[config.mk]
export PLATFORM = ihp-sg13g2
export DESIGN_NAME = stream_max_min_tracker
export DESIGN_NICKNAME = d
export VERILOG_FILES = /design/src/rtl/stream_max_min_tracker.sv
export SDC_FILE = /design/constraint.sdc
export NUM_CORES = 1
export LEC_CHECK = 0
export ABC_CLOCK_PERIOD_IN_PS = 1200
export BUFFER_PORTS_ARGS = -buffer_cell sg13g2_buf_4
export CORE_MARGIN = 20
export CORE_UTILIZATION = 45
export DETAILED_ROUTE_END_ITERATION = 8
export PLACE_DENSITY = 0.68
export SYNTH_ARGS = -nofsm -noshare
export SYNTH_HDL_FRONTEND = slang
export SYNTH_SLANG_ARGS = --single-unit
export TNS_END_PERCENT = 100
[constraint.sdc]
create_clock -name clk -period 1.2 [get_ports clk]
set_input_delay 0 -clock clk [delete_from_list [all_inputs] [get_ports clk]]
set_output_delay 0 -clock clk [all_outputs]
set_load 0.01 [all_outputs]
[src/rtl/stream_max_min_tracker.sv]
// Streaming frame max/min tracker.
// Accepts unsigned samples over a valid/ready handshake, folds them into a
// running maximum and minimum, and presents {max, min, count} for each frame
// over an output valid/ready handshake. A frame closes after FRAME_LEN
// samples or on an accepted in_last, whichever comes first. Frames never
// overlap: the input is stalled while a result is waiting to be taken.
module stream_max_min_tracker #(
   parameter int WIDTH     = 4,
   parameter int FRAME_LEN = 8,
   parameter int CNT_W     = 4
) (
   input  logic             clk,
   input  logic             rst_n,
   input  logic             in_valid,
   output logic             in_ready,
   input  logic [WIDTH-1:0] in_data,
   input  logic             in_last,
   output logic             out_valid,
   input  logic             out_ready,
   output logic [WIDTH-1:0] max_out,
   output logic [WIDTH-1:0] min_out,
   output logic [CNT_W-1:0] count_out
);

   typedef enum logic [1:0] {
      IDLE  = 2'd0,
      ACCUM = 2'd1,
      DONE  = 2'd2
   } state_t;

   // Frame length at count width, so the end-of-frame compare is width matched.
   localparam logic [CNT_W-1:0] FRAME_LEN_C = CNT_W'(FRAME_LEN);

   state_t           state_reg, state_next;
   logic [WIDTH-1:0] max_reg, max_next;
   logic [WIDTH-1:0] min_reg, min_next;
   logic [CNT_W-1:0] cnt_reg, cnt_next;
   logic [CNT_W-1:0] cnt_inc;
   logic             in_ready_reg;
   logic             out_valid_reg;
   logic             accept;

   // Handshake strobes; in_ready_reg depends on state only, never on in_valid.
   assign accept  = in_valid && in_ready_reg;
   assign cnt_inc = cnt_reg + 1'b1;

   // Next-state and datapath update: load on the first sample, fold afterwards.
   always_comb begin
      state_next = state_reg;
      max_next   = max_reg;
      min_next   = min_reg;
      cnt_next   = cnt_reg;
      case (state_reg)
         IDLE: begin
            if (accept) begin
               max_next = in_data;
               min_next = in_data;
               cnt_next = CNT_W'(1);
               if (in_last || (FRAME_LEN == 1)) begin
                  state_next = DONE;
               end else begin
                  state_next = ACCUM;
               end
            end
         end
         ACCUM: begin
            if (accept) begin
               // Ties keep the held value, which is numerically the same.
               max_next = (in_data > max_reg) ? in_data : max_reg;
               min_next = (in_data < min_reg) ? in_data : min_reg;
               cnt_next = cnt_inc;
               // in_last on the FRAME_LEN-th sample closes the frame only once.
               if (in_last || (cnt_inc == FRAME_LEN_C)) begin
                  state_next = DONE;
               end
            end
         end
         DONE: begin
            if (out_ready) begin
               state_next = IDLE;
               cnt_next   = '0;
            end
         end
         default: begin
            state_next = IDLE;
            cnt_next   = '0;
         end
      endcase
   end

   // State and datapath registers; reset discards any partial frame.
   always_ff @(posedge clk or negedge rst_n) begin
      if (!rst_n) begin
         state_reg     <= IDLE;
         max_reg       <= '0;
         min_reg       <= '0;
         cnt_reg       <= '0;
         in_ready_reg  <= 1'b1;
         out_valid_reg <= 1'b0;
      end else begin
         state_reg     <= state_next;
         max_reg       <= max_next;
         min_reg       <= min_next;
         cnt_reg       <= cnt_next;
         in_ready_reg  <= (state_next != DONE);
         out_valid_reg <= (state_next == DONE);
      end
   end

   // Results come straight from the holding registers, stable through DONE.
   assign in_ready  = in_ready_reg;
   assign out_valid = out_valid_reg;
   assign max_out   = max_reg;
   assign min_out   = min_reg;
   assign count_out = cnt_reg;

endmodule

==> key figures, run 1 <==
Synth
  • Cell area after synthesis: 1770 um^2
  • Seq cells post-synth: 15
  • Dominant cells by area after synthesis: dfrbpq_1 (42%), o21ai_1 (8.7%), a21oi_1 (5.1%)
  • Share of the synthesized area in the top cell type: a little over two fifths
  • Syn Nets: 130
  • Sequential share of the synthesized area: between 40% and 50%
  • Avg Inst Size Synth: 14.6 um^2
  • Syn. warnings: 1
  • Count of cell types in the netlist: 25
  • Cell taking the most area after synthesis: dfrbpq_1
  • Cells after Synth: approximately 120

STA
  • Final Hold Fails: 0
  • Max-fanout violation count: 0
  • Hold slack: between 0.01 and 0.015 ns
  • Slew headroom: about nine tenths
  • Max Clock Skew: roughly 0.013 ns
  • Unrepaired setup endpoints after global routing: no
  • Worst Tran Pin Value: between 0.2 and 0.25 ns
  • Setup TNS: 0 ns
  • Final worst setup slack: approximately 0.14 ns
  • Final min period: approximately 1.1 ns
  • Max Clk Rate: approximately 0.94 GHz
  • Tcrit/Tclk final: between 80% and 90%
  • Final setup vio count: 0
  • Max Slew Vio Count: 0

Power and ir drop
  • Leakage: roughly 100 nW
  • Net Sw Frac: between 20 and 30%
  • Logic pwr share: 34.0%
  • Clock share of power: approximately 11%
  • Power per cell area: roughly 860 nW/um^2
  • Internal power: 0.00129 W
  • NetSw: approximately 0.00055 W
  • Peak VDD IR: 22.4 mV
  • Seq pwr share: 54.8%

Setup path
  • CP arrival: roughly 1.2 ns
  • WS Path Type: primary input to flip-flop
  • Critical Path RT: approximately 1.3 ns
  • Cells on worst reg2reg path: 5
  • Crit. path cell count: 7
  • Worst path top cell family by delay: simple AND/OR/NAND/NOR gates
  • Buf/Inv on CP: 2
  • Slowest cell on crit path: dlygate4sd3_1
  • Crit-path cells: dlygate4sd3_1 > buf_4 > nand2b_1 > nor3_1 > nor4_2 > nor2_2 > mux2_1
  • Worst Path Max Fanout: 5
  • Crit path launch type: primary input
  • Critical Path Max Stage Delay: around 0.36 ns
  • CP endpoint kind: flip-flop

Placed design
  • Detailed placement HPWL: between 2 and 3 mm
  • IO Port Bufs: 22
  • Setup WS pre-CTS: 0.197 ns
  • Gpl congestion: between 0.4 and 0.5

Layout
  • # diodes: 0
  • Area grow syn2layout: 21.3%
  • Share of layout cells above drive strength 1: 21.6%
  • NumNets Final: about 160
  • Fin util: approximately three fifths

CTS
  • Clock Sinks: 15
  • CTS tree: built
  • CTS buffer count: 5
  • Clk pin slew, worst setup/hold paths: about 0.06 ns
  • Max Root-Sink Buffers: 2
  • Worst skew pair latency: around 0.19 ns
  • H-Tree Depth: 2
  • Clock root buffer: buf_2
  • Cts repair resizes: 0

Die
  • Full die area: between 10000 and 15000 um^2
  • Top Ports: 23
  • Die width: between 100 and 150 um
  • Initial core utilization: around half
  • Cell Rows: 15
  • Core area: approximately 3500 um^2
  • Die H: just over 100 um
  • Tap cells: 0

GRT
  • Total gr overflow: 0
  • Initial antenna violation count: 0
  • Global-route wire length before repair: just under 6 mm
  • Vias in the first global route: between 1000 and 1500
  • GRT Util Overall: 5.17%
  • Largest net degree at the start of global routing: 9

Min path
  • Hold Path Class: primary input to flip-flop
  • Hold depth: 2

Detailed routing
  • Iteration-0 DRC count of the detailed router: between 90 and 100
  • Mean number of vias per cell: roughly 6.3
  • WL/cell: about 24 um
  • Initial DRT Pass Iterations: 4
  • Residual DRC: 0
  • Routed via count: 960
  • Antenna violation net count after detailed routing: 0
  • Drt total wl: ~3.6 mm

Status
  • Status: completed

Flow run
  • Max-cap violations: 0
synth_stat cells:
cell / n
dfrbpq_1: 15
nor2b_1: 4
or2_2: 1
o21ai_1: 17
buf_8: 2
nand2_1: 11
a221oi_1: 4
or4_1: 1
nand2b_1: 7
and3_1: 4
inv_1: 11
nand3_1: 9
nand3b_1: 1
nor2_2: 2
a21o_1: 2
mux2_1: 3
nor2_1: 7
nor4_2: 1
a21oi_1: 10
nand2_2: 1
a22oi_1: 2
or3_1: 1
and2_1: 2
nand2b_2: 1
nor3_1: 2
power groups by stage:
stage | clock [W] | sequential (W) | combinational [W]
after global routing | 0.000230 | 0.00103 | 0.000694
after detailed placement | 0 | 0.00102 | 0.000624
after CTS | 0.000207 | 0.00100 | 0.000629
after floorplan | 0 | 0.00101 | 0.000331
after global placement | 0 | 0.00101 | 0.000610
final | 0.000205 | 0.00100 | 0.000623
per-layer routing:
metal,vias up,wire [um],global-route usage [%],share of wire (%)
Metal1,503,-,-,-
Metal2,438,1800,12.7,50
Metal3,19,1730,8.51,47
Metal4,0,107,0.0457,2.9
Metal5,-,0,0,0
stage by stage:
step / instances / instance area, um^2 / total power, W
2_1_floorplan: 121 / 1770 / 0.00134
3_3_place_gp: 146 / 2070 / 0.00162
3_5_place_dp: 146 / 2070 / 0.00164
4_1_cts: 152 / 2120 / 0.00184
5_1_grt: 153 / 2140 / 0.00195
6_report: 153 / 2140 / 0.00183
worst paths after layout:
kind                                  from  slack, ns           end
max in group asynchronous            rst_n       0.86  count_out[1]
worst min-delay path            in_data[1]       0.01    min_out[1]
min in group asynchronous            rst_n       0.02    min_out[2]
worst max register to register  max_out[0]       0.18    max_out[1]
worst max-delay path            in_data[0]       0.14    min_out[1]
worst min register to register   out_valid       0.32  state_reg[0]
final cells by class:
type,count,area [um^2]
Clock buffer,5,45.4
Clock inverter,1,5.44
Fill cell,195,1400
Inverter,11,59.9
Multi-Input combinational cell,93,924
Sequential cell,15,735
Timing Repair Buffer,28,372
cell usage in the layout (no fill, tap or decap):
cell / count
buf_2: 5
dlygate4sd3_1: 1
nor2_1: 7
nand2_1: 11
nor4_2: 1
nand2_2: 1
mux2_1: 3
buf_1: 5
nand2b_2: 1
or4_1: 1
buf_4: 22
or3_1: 1
a21o_1: 2
a21oi_1: 10
nor2_2: 2
a221oi_1: 4
nand3b_1: 1
nor2b_1: 4
dfrbpq_1: 15
a22oi_1: 2
and2_1: 2
inv_1: 12
or2_2: 1
nand2b_1: 7
nand3_1: 9
o21ai_1: 17
nor3_1: 2
and3_1: 4
logic make-up after synthesis:
| logic type | Yosys count | share of synthesized area, % |
|---|---|---|
| AOI/OAI and AO/OA | 35 | 19.8 |
| buffers and inverters | 13 | 6.06 |
| DFF | 15 | 41.6 |
| muxes | 3 | 3.08 |
| and+or+nand+nor | 55 | 29.4 |
what timing repair did:
action	in CTS	in global routing
endpoints found under the hold margin	0	1
setup buffers	0	0
hold buffers	0	1
(Power assumes the default switching activity.)
==> run 2, diff against run 1 <==
--- a/config.mk
+++ b/config.mk
@@ -7,9 +7,9 @@
 export LEC_CHECK = 0
 export ABC_CLOCK_PERIOD_IN_PS = 1200
 export BUFFER_PORTS_ARGS = -buffer_cell sg13g2_buf_4
-export CORE_MARGIN = 20
-export CORE_UTILIZATION = 45
+export CORE_AREA = 20 20 83 86
 export DETAILED_ROUTE_END_ITERATION = 8
+export DIE_AREA = 0 0 103 106
 export PLACE_DENSITY = 0.68
 export SYNTH_ARGS = -nofsm -noshare
 export SYNTH_HDL_FRONTEND = slang
==> run 2 against run 1 <==
Against the previous run:
- combinational power is essentially flat
- maximum frequency is 6.6% higher
- critical path type is now flip-flop to flip-flop
- largest power group unchanged
- via count rose by 1.0%
- clock skew fell by 0.0050 ns
- utilization decreased by 4.2 points
- sequential power is essentially flat
==> key figures, run 2 (synthesis gave the netlist of run 1 again) <==
Die
  • Top Ports: 23
  • Full die area: between 10000 and 15000 um^2
  • Cell Rows: 16
  • Die width: 103 um
  • Tap cells: 0
  • Initial core utilization: between 40% and 50%
  • Die H: around 110 um
  • Core area: about 3800 um^2

STA
  • Tcrit/Tclk final: approximately 83%
  • Final setup vio count: 0
  • Unrepaired setup endpoints after global routing: no
  • Slew headroom: about nine tenths
  • Setup TNS: 0 ns
  • Max Clock Skew: a little over 0.008 ns
  • Max Clk Rate: around 1.0 GHz
  • Final Hold Fails: 0
  • Max-fanout violation count: 0
  • Final min period: 0.999 ns
  • Worst Tran Pin Value: ~0.23 ns
  • Max Slew Vio Count: 0

Power and ir drop
  • Power per cell area: 856 nW/um^2
  • Leakage: 113 nW
  • Peak VDD IR: between 8 and 9 mV

Min path
  • Hold Path Class: primary input to async pin

Placed design
  • IO Port Bufs: 22
  • Detailed placement HPWL: about 2.8 mm
  • Dpl cell area: roughly 2100 um^2
  • Gpl congestion: roughly 0.5

Setup path
  • WS Path Type: flip-flop to flip-flop
  • Worst Path Max Fanout: 8
  • CP arrival: between 1 and 1.5 ns
  • CP endpoint kind: flip-flop
  • Critical Path RT: roughly 1.3 ns
  • Crit path launch type: flip-flop

Layout
  • FILL cells: 220
  • Area grow syn2layout: 20.3%
  • Commonest non-fill, non-tap cells in the layout: buf_4 (22), o21ai_1 (17), dfrbpq_1 (15), inv_1 (12), nand2_1 (11)
  • Commonest non-fill, non-tap cell in the layout: buf_4
  • NumNets Final: ~160
  • # diodes: 0
  • Share of layout cells above drive strength 1: a little over a fifth
  • Design Area, Final: approximately 2100 um^2

Detailed routing
  • Initial DRT Pass Iterations: 4
  • Iteration-0 DRC count of the detailed router: between 50 and 60
  • Residual DRC: 0
  • Antenna violation net count after detailed routing: 0
  • WL/cell: between 20 and 25 um
  • Drt total wl: around 3.6 mm
  • Mean number of vias per cell: ~6.4
  • Routed via count: 970

CTS
  • Clock root buffer: buf_2
  • Cts hold-fix bufs: 0
  • Worst skew pair latency: 0.18 ns
  • Cts repair resizes: 0
  • CTS buffer count: 5
  • Clk pin slew, worst setup/hold paths: approximately 0.050 ns
  • Clock Sinks: 15
  • CTS tree: built
  • Postcts setup bufs: 0
  • H-Tree Depth: 2
  • Max Root-Sink Buffers: 2

GRT
  • GRT Util Overall: under 10%
  • Total gr overflow: 0
  • Initial antenna violation count: 0
  • Vias in the first global route: a little under 1000
  • Global-route wire length before repair: 5.96 mm
  • Largest net degree at the start of global routing: 9

Flow run
  • Max-cap violations: 0

Status
  • Status: completed
## run 2: cell count changes in the layout (fill, tap and decap cells not counted), sizes merged
cell / delta
dlygate4sd3: -1
## run 2: through the flow
step	hold WS (ns)	utilization [%]	setup slack, ns	std cells	total power, W
final	0.0304	56.3	0.201	152	0.00182
after global routing	0.0128	56.3	0.113	152	0.00195
after CTS	0.0214	56.3	0.207	152	0.00184
after detailed placement	0.220	55.0	0.231	146	0.00163
after global placement	0.218	55.0	0.223	146	0.00162
after floorplan	0.0970	-	0.284	121	0.00134
## run 2: power by group
part | internal, W | total, W | switching (W)
Clock | 0.0000849 | 0.000202 | 0.000117
Sequential | 0.000881 | 0.000995 | 0.000114
Combinational | 0.000320 | 0.000622 | 0.000301
## run 2: cell type report
type                            instances  area, um^2  area share [%]
Multi-Input combinational cell         93         924            43.5
Sequential cell                        15         735            34.6
Timing Repair Buffer                   27         356            16.7
Inverter                               11        59.9            2.82
Clock buffer                            5        45.4            2.13
Clock inverter                          1        5.44           0.256
## run 2: path summary, 6_finish.rpt
kind | from | slack (ns) | endpoint | depth (start not counted)
max | state_reg[0] | 0.20 | state_reg[0] | 5
min reg2reg | out_valid | 0.32 | state_reg[0] | 1
min | rst_n | 0.03 | max_out[3] | 1
max reg2reg | state_reg[0] | 0.20 | state_reg[0] | 5
min in group clk | in_data[1] | 0.03 | min_out[1] | 2
max in group asynchronous | rst_n | 0.86 | out_valid | 2
## run 2: metal layers
| metal | vias to the layer above | global-route usage, % | routed length [um] |
|---|---|---|---|
| Metal1 | 495 | - | - |
| Metal2 | 443 | 12.8 | 1770 |
| Metal5 | - | 0 | 0 |
| Metal3 | 32 | 7.93 | 1630 |
| Metal4 | 0 | 0.138 | 166 |
## run 2: critical path, cell delays in order (launching register included)
cell and delay [ns]:
dfrbpq_1 0.25, inv_1 0.17, or3_1 0.14, nor2b_1 0.17, a21oi_1 0.10, nor2_1 0.06
==> run 3, diff against run 2 <==
--- a/config.mk
+++ b/config.mk
@@ -5,12 +5,12 @@
 export SDC_FILE = /design/constraint.sdc
 export NUM_CORES = 1
 export LEC_CHECK = 0
-export ABC_CLOCK_PERIOD_IN_PS = 1200
+export ABC_AREA = 1
+export ABC_CLOCK_PERIOD_IN_PS = 850
 export BUFFER_PORTS_ARGS = -buffer_cell sg13g2_buf_4
 export CORE_AREA = 20 20 83 86
 export DETAILED_ROUTE_END_ITERATION = 8
 export DIE_AREA = 0 0 103 106
-export PLACE_DENSITY = 0.68
 export SYNTH_ARGS = -nofsm -noshare
 export SYNTH_HDL_FRONTEND = slang
 export SYNTH_SLANG_ARGS = --single-unit
==> constraint.sdc (replaced) <==
create_clock -name clk -period 0.85 [get_ports clk]
set_input_delay 0 -clock clk [delete_from_list [all_inputs] [get_ports clk]]
set_output_delay 0 -clock clk [all_outputs]
set_load 0.01 [all_outputs]
==> run 3 against run 2 <==
Against the previous run:
- sequential power is 55% higher
- setup slack worse by 0.15 ns
- cell count is 0.66% lower
- utilization is 3.1 points lower
- maximum frequency is 25% higher
- power is 62% higher
- synthesized cell count is 9.1% lower
- critical path depth stayed put
- flip-flop and latch count stayed put
- register-to-register slack worse by 0.15 ns
- wire length is 17% lower
- cell area is 5.5% lower
- critical endpoint is now min_out[0]
- largest cell class is now registers
- largest power group unchanged
==> key figures, run 3 <==
Setup path
  • CP arrival: approximately 0.87 ns
  • Crit-path cells: nor3_2 > buf_1 > buf_1 > nand3_1 > nand2_1
  • Critical Path RT: a little over 0.9 ns
  • Worst Path Max Fanout: 4
  • CP dominant cell by count: buf_1
  • Critical Path Max Stage Delay: approximately 0.20 ns
  • CP endpoint kind: flip-flop
  • Slowest cell on crit path: dfrbpq_2
  • Crit path launch type: flip-flop
  • WS Path Type: flip-flop to flip-flop

Layout
  • Commonest non-fill, non-tap cell in the layout: nand2_1
  • Commonest non-fill, non-tap cells in the layout: nand2_1 (31), buf_4 (22), inv_1 (15), nand3_1 (15), nor2_1 (12)
  • FILL cells: 228
  • Fin util: ~53%
  • NumNets Final: between 150 and 200
  • # diodes: 0
  • Area grow syn2layout: 33.4%
  • Register area: around 750 um^2
  • Area of the multi-input gates: around 660 um^2
  • Finished Layout Cells: 151
  • Share of layout cells above drive strength 1: between 30 and 40%

Power and ir drop
  • Power per cell area: approximately 1500 nW/um^2
  • Logic pwr share: 38.2%
  • Internal power: 0.00207 W
  • Net Sw Frac: approximately 30%
  • NetSw: between 0.0008 and 0.0009 W
  • Power Total: 0.00295 W
  • Clock share of power: approximately a tenth
  • Leakage: roughly 120 nW
  • Seq pwr share: 52.2%
  • Peak VDD IR: around 9 mV

Synth
  • Count of cell types in the netlist: 17
  • Synth top cells by count: nand2_1 (32), dfrbpq_1 (15), nand3_1 (15)
  • Cell area after synthesis: approximately 1500 um^2
  • Sequential share of the synthesized area: 48.8%
  • Avg Inst Size Synth: ~14 um^2
  • Cell taking the most area after synthesis: dfrbpq_1
  • Most frequent cell after synthesis: nand2_1
  • Syn Nets: between 100 and 150
  • Seq cells post-synth: 15
  • Share of the synthesized area in the top cell type: approximately half
  • Ys flop type: dfrbpq_1
  • Dominant cells by area after synthesis: dfrbpq_1 (49%), nand2_1 (15%), nand3_1 (9.0%)
  • Syn. warnings: 1
  • Cells after Synth: 110

CTS
  • Clock Sinks: 15
  • CTS tree: built
  • Clk pin slew, worst setup/hold paths: 0.05 ns
  • CTS buffer count: 5
  • Clock root buffer: buf_2
  • H-Tree Depth: 2
  • Worst skew pair latency: between 0.15 and 0.2 ns
  • Max Root-Sink Buffers: 2

STA
  • Final setup vio count: 0
  • Setup TNS: 0 ns
  • Slew headroom: a little over nine tenths
  • Final Hold Fails: 0
  • Max Slew Vio Count: 0
  • Max Clock Skew: between 0.007 and 0.008 ns
  • Worst Tran Pin Value: approximately 0.15 ns
  • Max-fanout violation count: 0
  • Max Clk Rate: 1.25 GHz
  • Tcrit/Tclk final: a little over nine tenths
  • Final min period: 0.801 ns

Detailed routing
  • Iteration-0 DRC count of the detailed router: 65
  • WL Metal2: about 1.5 mm
  • Wire length on Metal3: around 1.4 mm
  • Mean number of vias per cell: 5.36
  • Residual DRC: 0
  • Drt total wl: approximately 3 mm
  • WL/cell: approximately 20 um
  • Antenna violation net count after detailed routing: 0
  • Initial DRT Pass Iterations: 4
  • Metal4 WL post-DR: between 30 and 40 um
  • Routed via count: 810

Placed design
  • Detailed placement HPWL: 2.27 mm
  • IO Port Bufs: 22
  • Dpl cells: approximately 140
  • Gpl congestion: 0.493

GRT
  • Global-route wire length before repair: between 4 and 5 mm
  • Total gr overflow: 0
  • Vias in the first global route: roughly 790
  • Largest net degree at the start of global routing: 9
  • Initial antenna violation count: 0
  • GRT Util Overall: under 10%

Flow run
  • Max-cap violations: 0

Die
  • Die H: 106 um
  • Cell Rows: 16
  • Top Ports: 23
  • Core area: between 3000 and 4000 um^2
  • Die width: slightly above 100 um
  • Tap cells: 0
  • Full die area: roughly 11000 um^2
  • Initial core utilization: approximately 40%

Min path
  • Hold Path Class: primary input to flip-flop

Status
  • Status: completed
run 3: changes by cell type after synthesis, moves of 3 or more:
cell,before,now
nor2b_1,4,0
and3_1,4,0
nand2b_1,7,0
o21ai_1,17,4
nand2_1,11,32
nand3_1,9,15
mux2_1,3,0
a221oi_1,4,0
inv_1,11,14
a21oi_1,10,3
nor2_1,7,14
run 3: layout make-up:
class                           instances  area share [%]
Inverter                               16            4.70
Clock inverter                          1           0.271
Sequential cell                        15            37.1
Timing Repair Buffer                   36            22.6
Clock buffer                            5            2.26
Multi-Input combinational cell         78            33.1
run 3: worst paths after layout:
kind                                   start            to  slack, ns  depth (start not counted)
worst max-delay path                in_ready    min_out[0]       0.05                          5
worst min-delay path              in_data[2]    max_out[2]      0.009                          3
worst max register to register      in_ready    min_out[0]       0.05                          5
worst min register to register  count_out[1]  count_out[1]       0.30                          2
max in group asynchronous              rst_n    min_out[1]       0.63                          2
min in group asynchronous              rst_n  count_out[2]       0.03                          1
run 3: logic make-up after synthesis:
group	synth area share, %
xor gates and xnor gates	0.964
DFF	48.8
buffers and inverters	7.83
and+or+nand+nor	36.7
AOI/OAI and AO/OA	5.66
run 3: stage by stage:
step | hold slack [ns] | setup WS, ns | area [um^2]
after floorplan | 0.0970 | 0.0594 | 1510
after global placement | 0.200 | 0.0391 | 1860
after detailed placement | 0.194 | 0.0289 | 1860
after CTS | 0.000960 | 0.00726 | 1930
after global routing | 0.00599 | -0.0260 | 2010
final | 0.00866 | 0.0488 | 2010
run 3: critical path: cells and delay by family, from the launching register on:
kind,cells,cell delay (ns)
buf+inv,2,0.20
flops,1,0.20
simple gates,3,0.29
run 3: routing by layer:
metal / track usage [%] / share of wire (%) / vias up
Metal1: - / - / 440
Metal4: 0 / 1.2 / 0
Metal3: 6.68 / 47 / 12
Metal2: 10.3 / 52 / 358
Metal5: 0 / 0 / -
run 3: repair_timing:
action,in CTS,in global routing
setup buffers,0,3
endpoints found under the setup margin,0,14
hold endpoints to repair,1,2
hold buffers,1,2
resized for setup,0,10
run 3: power groups by stage:
stage          Combinational [W]  Clock (W)  Sequential [W]
6_report                 0.00113   0.000284         0.00154
5_1_grt                  0.00127   0.000324         0.00157
4_1_cts                  0.00110   0.000291         0.00152
3_5_place_dp             0.00108          0         0.00153
3_3_place_gp             0.00108          0         0.00152
2_1_floorplan           0.000535          0         0.00156
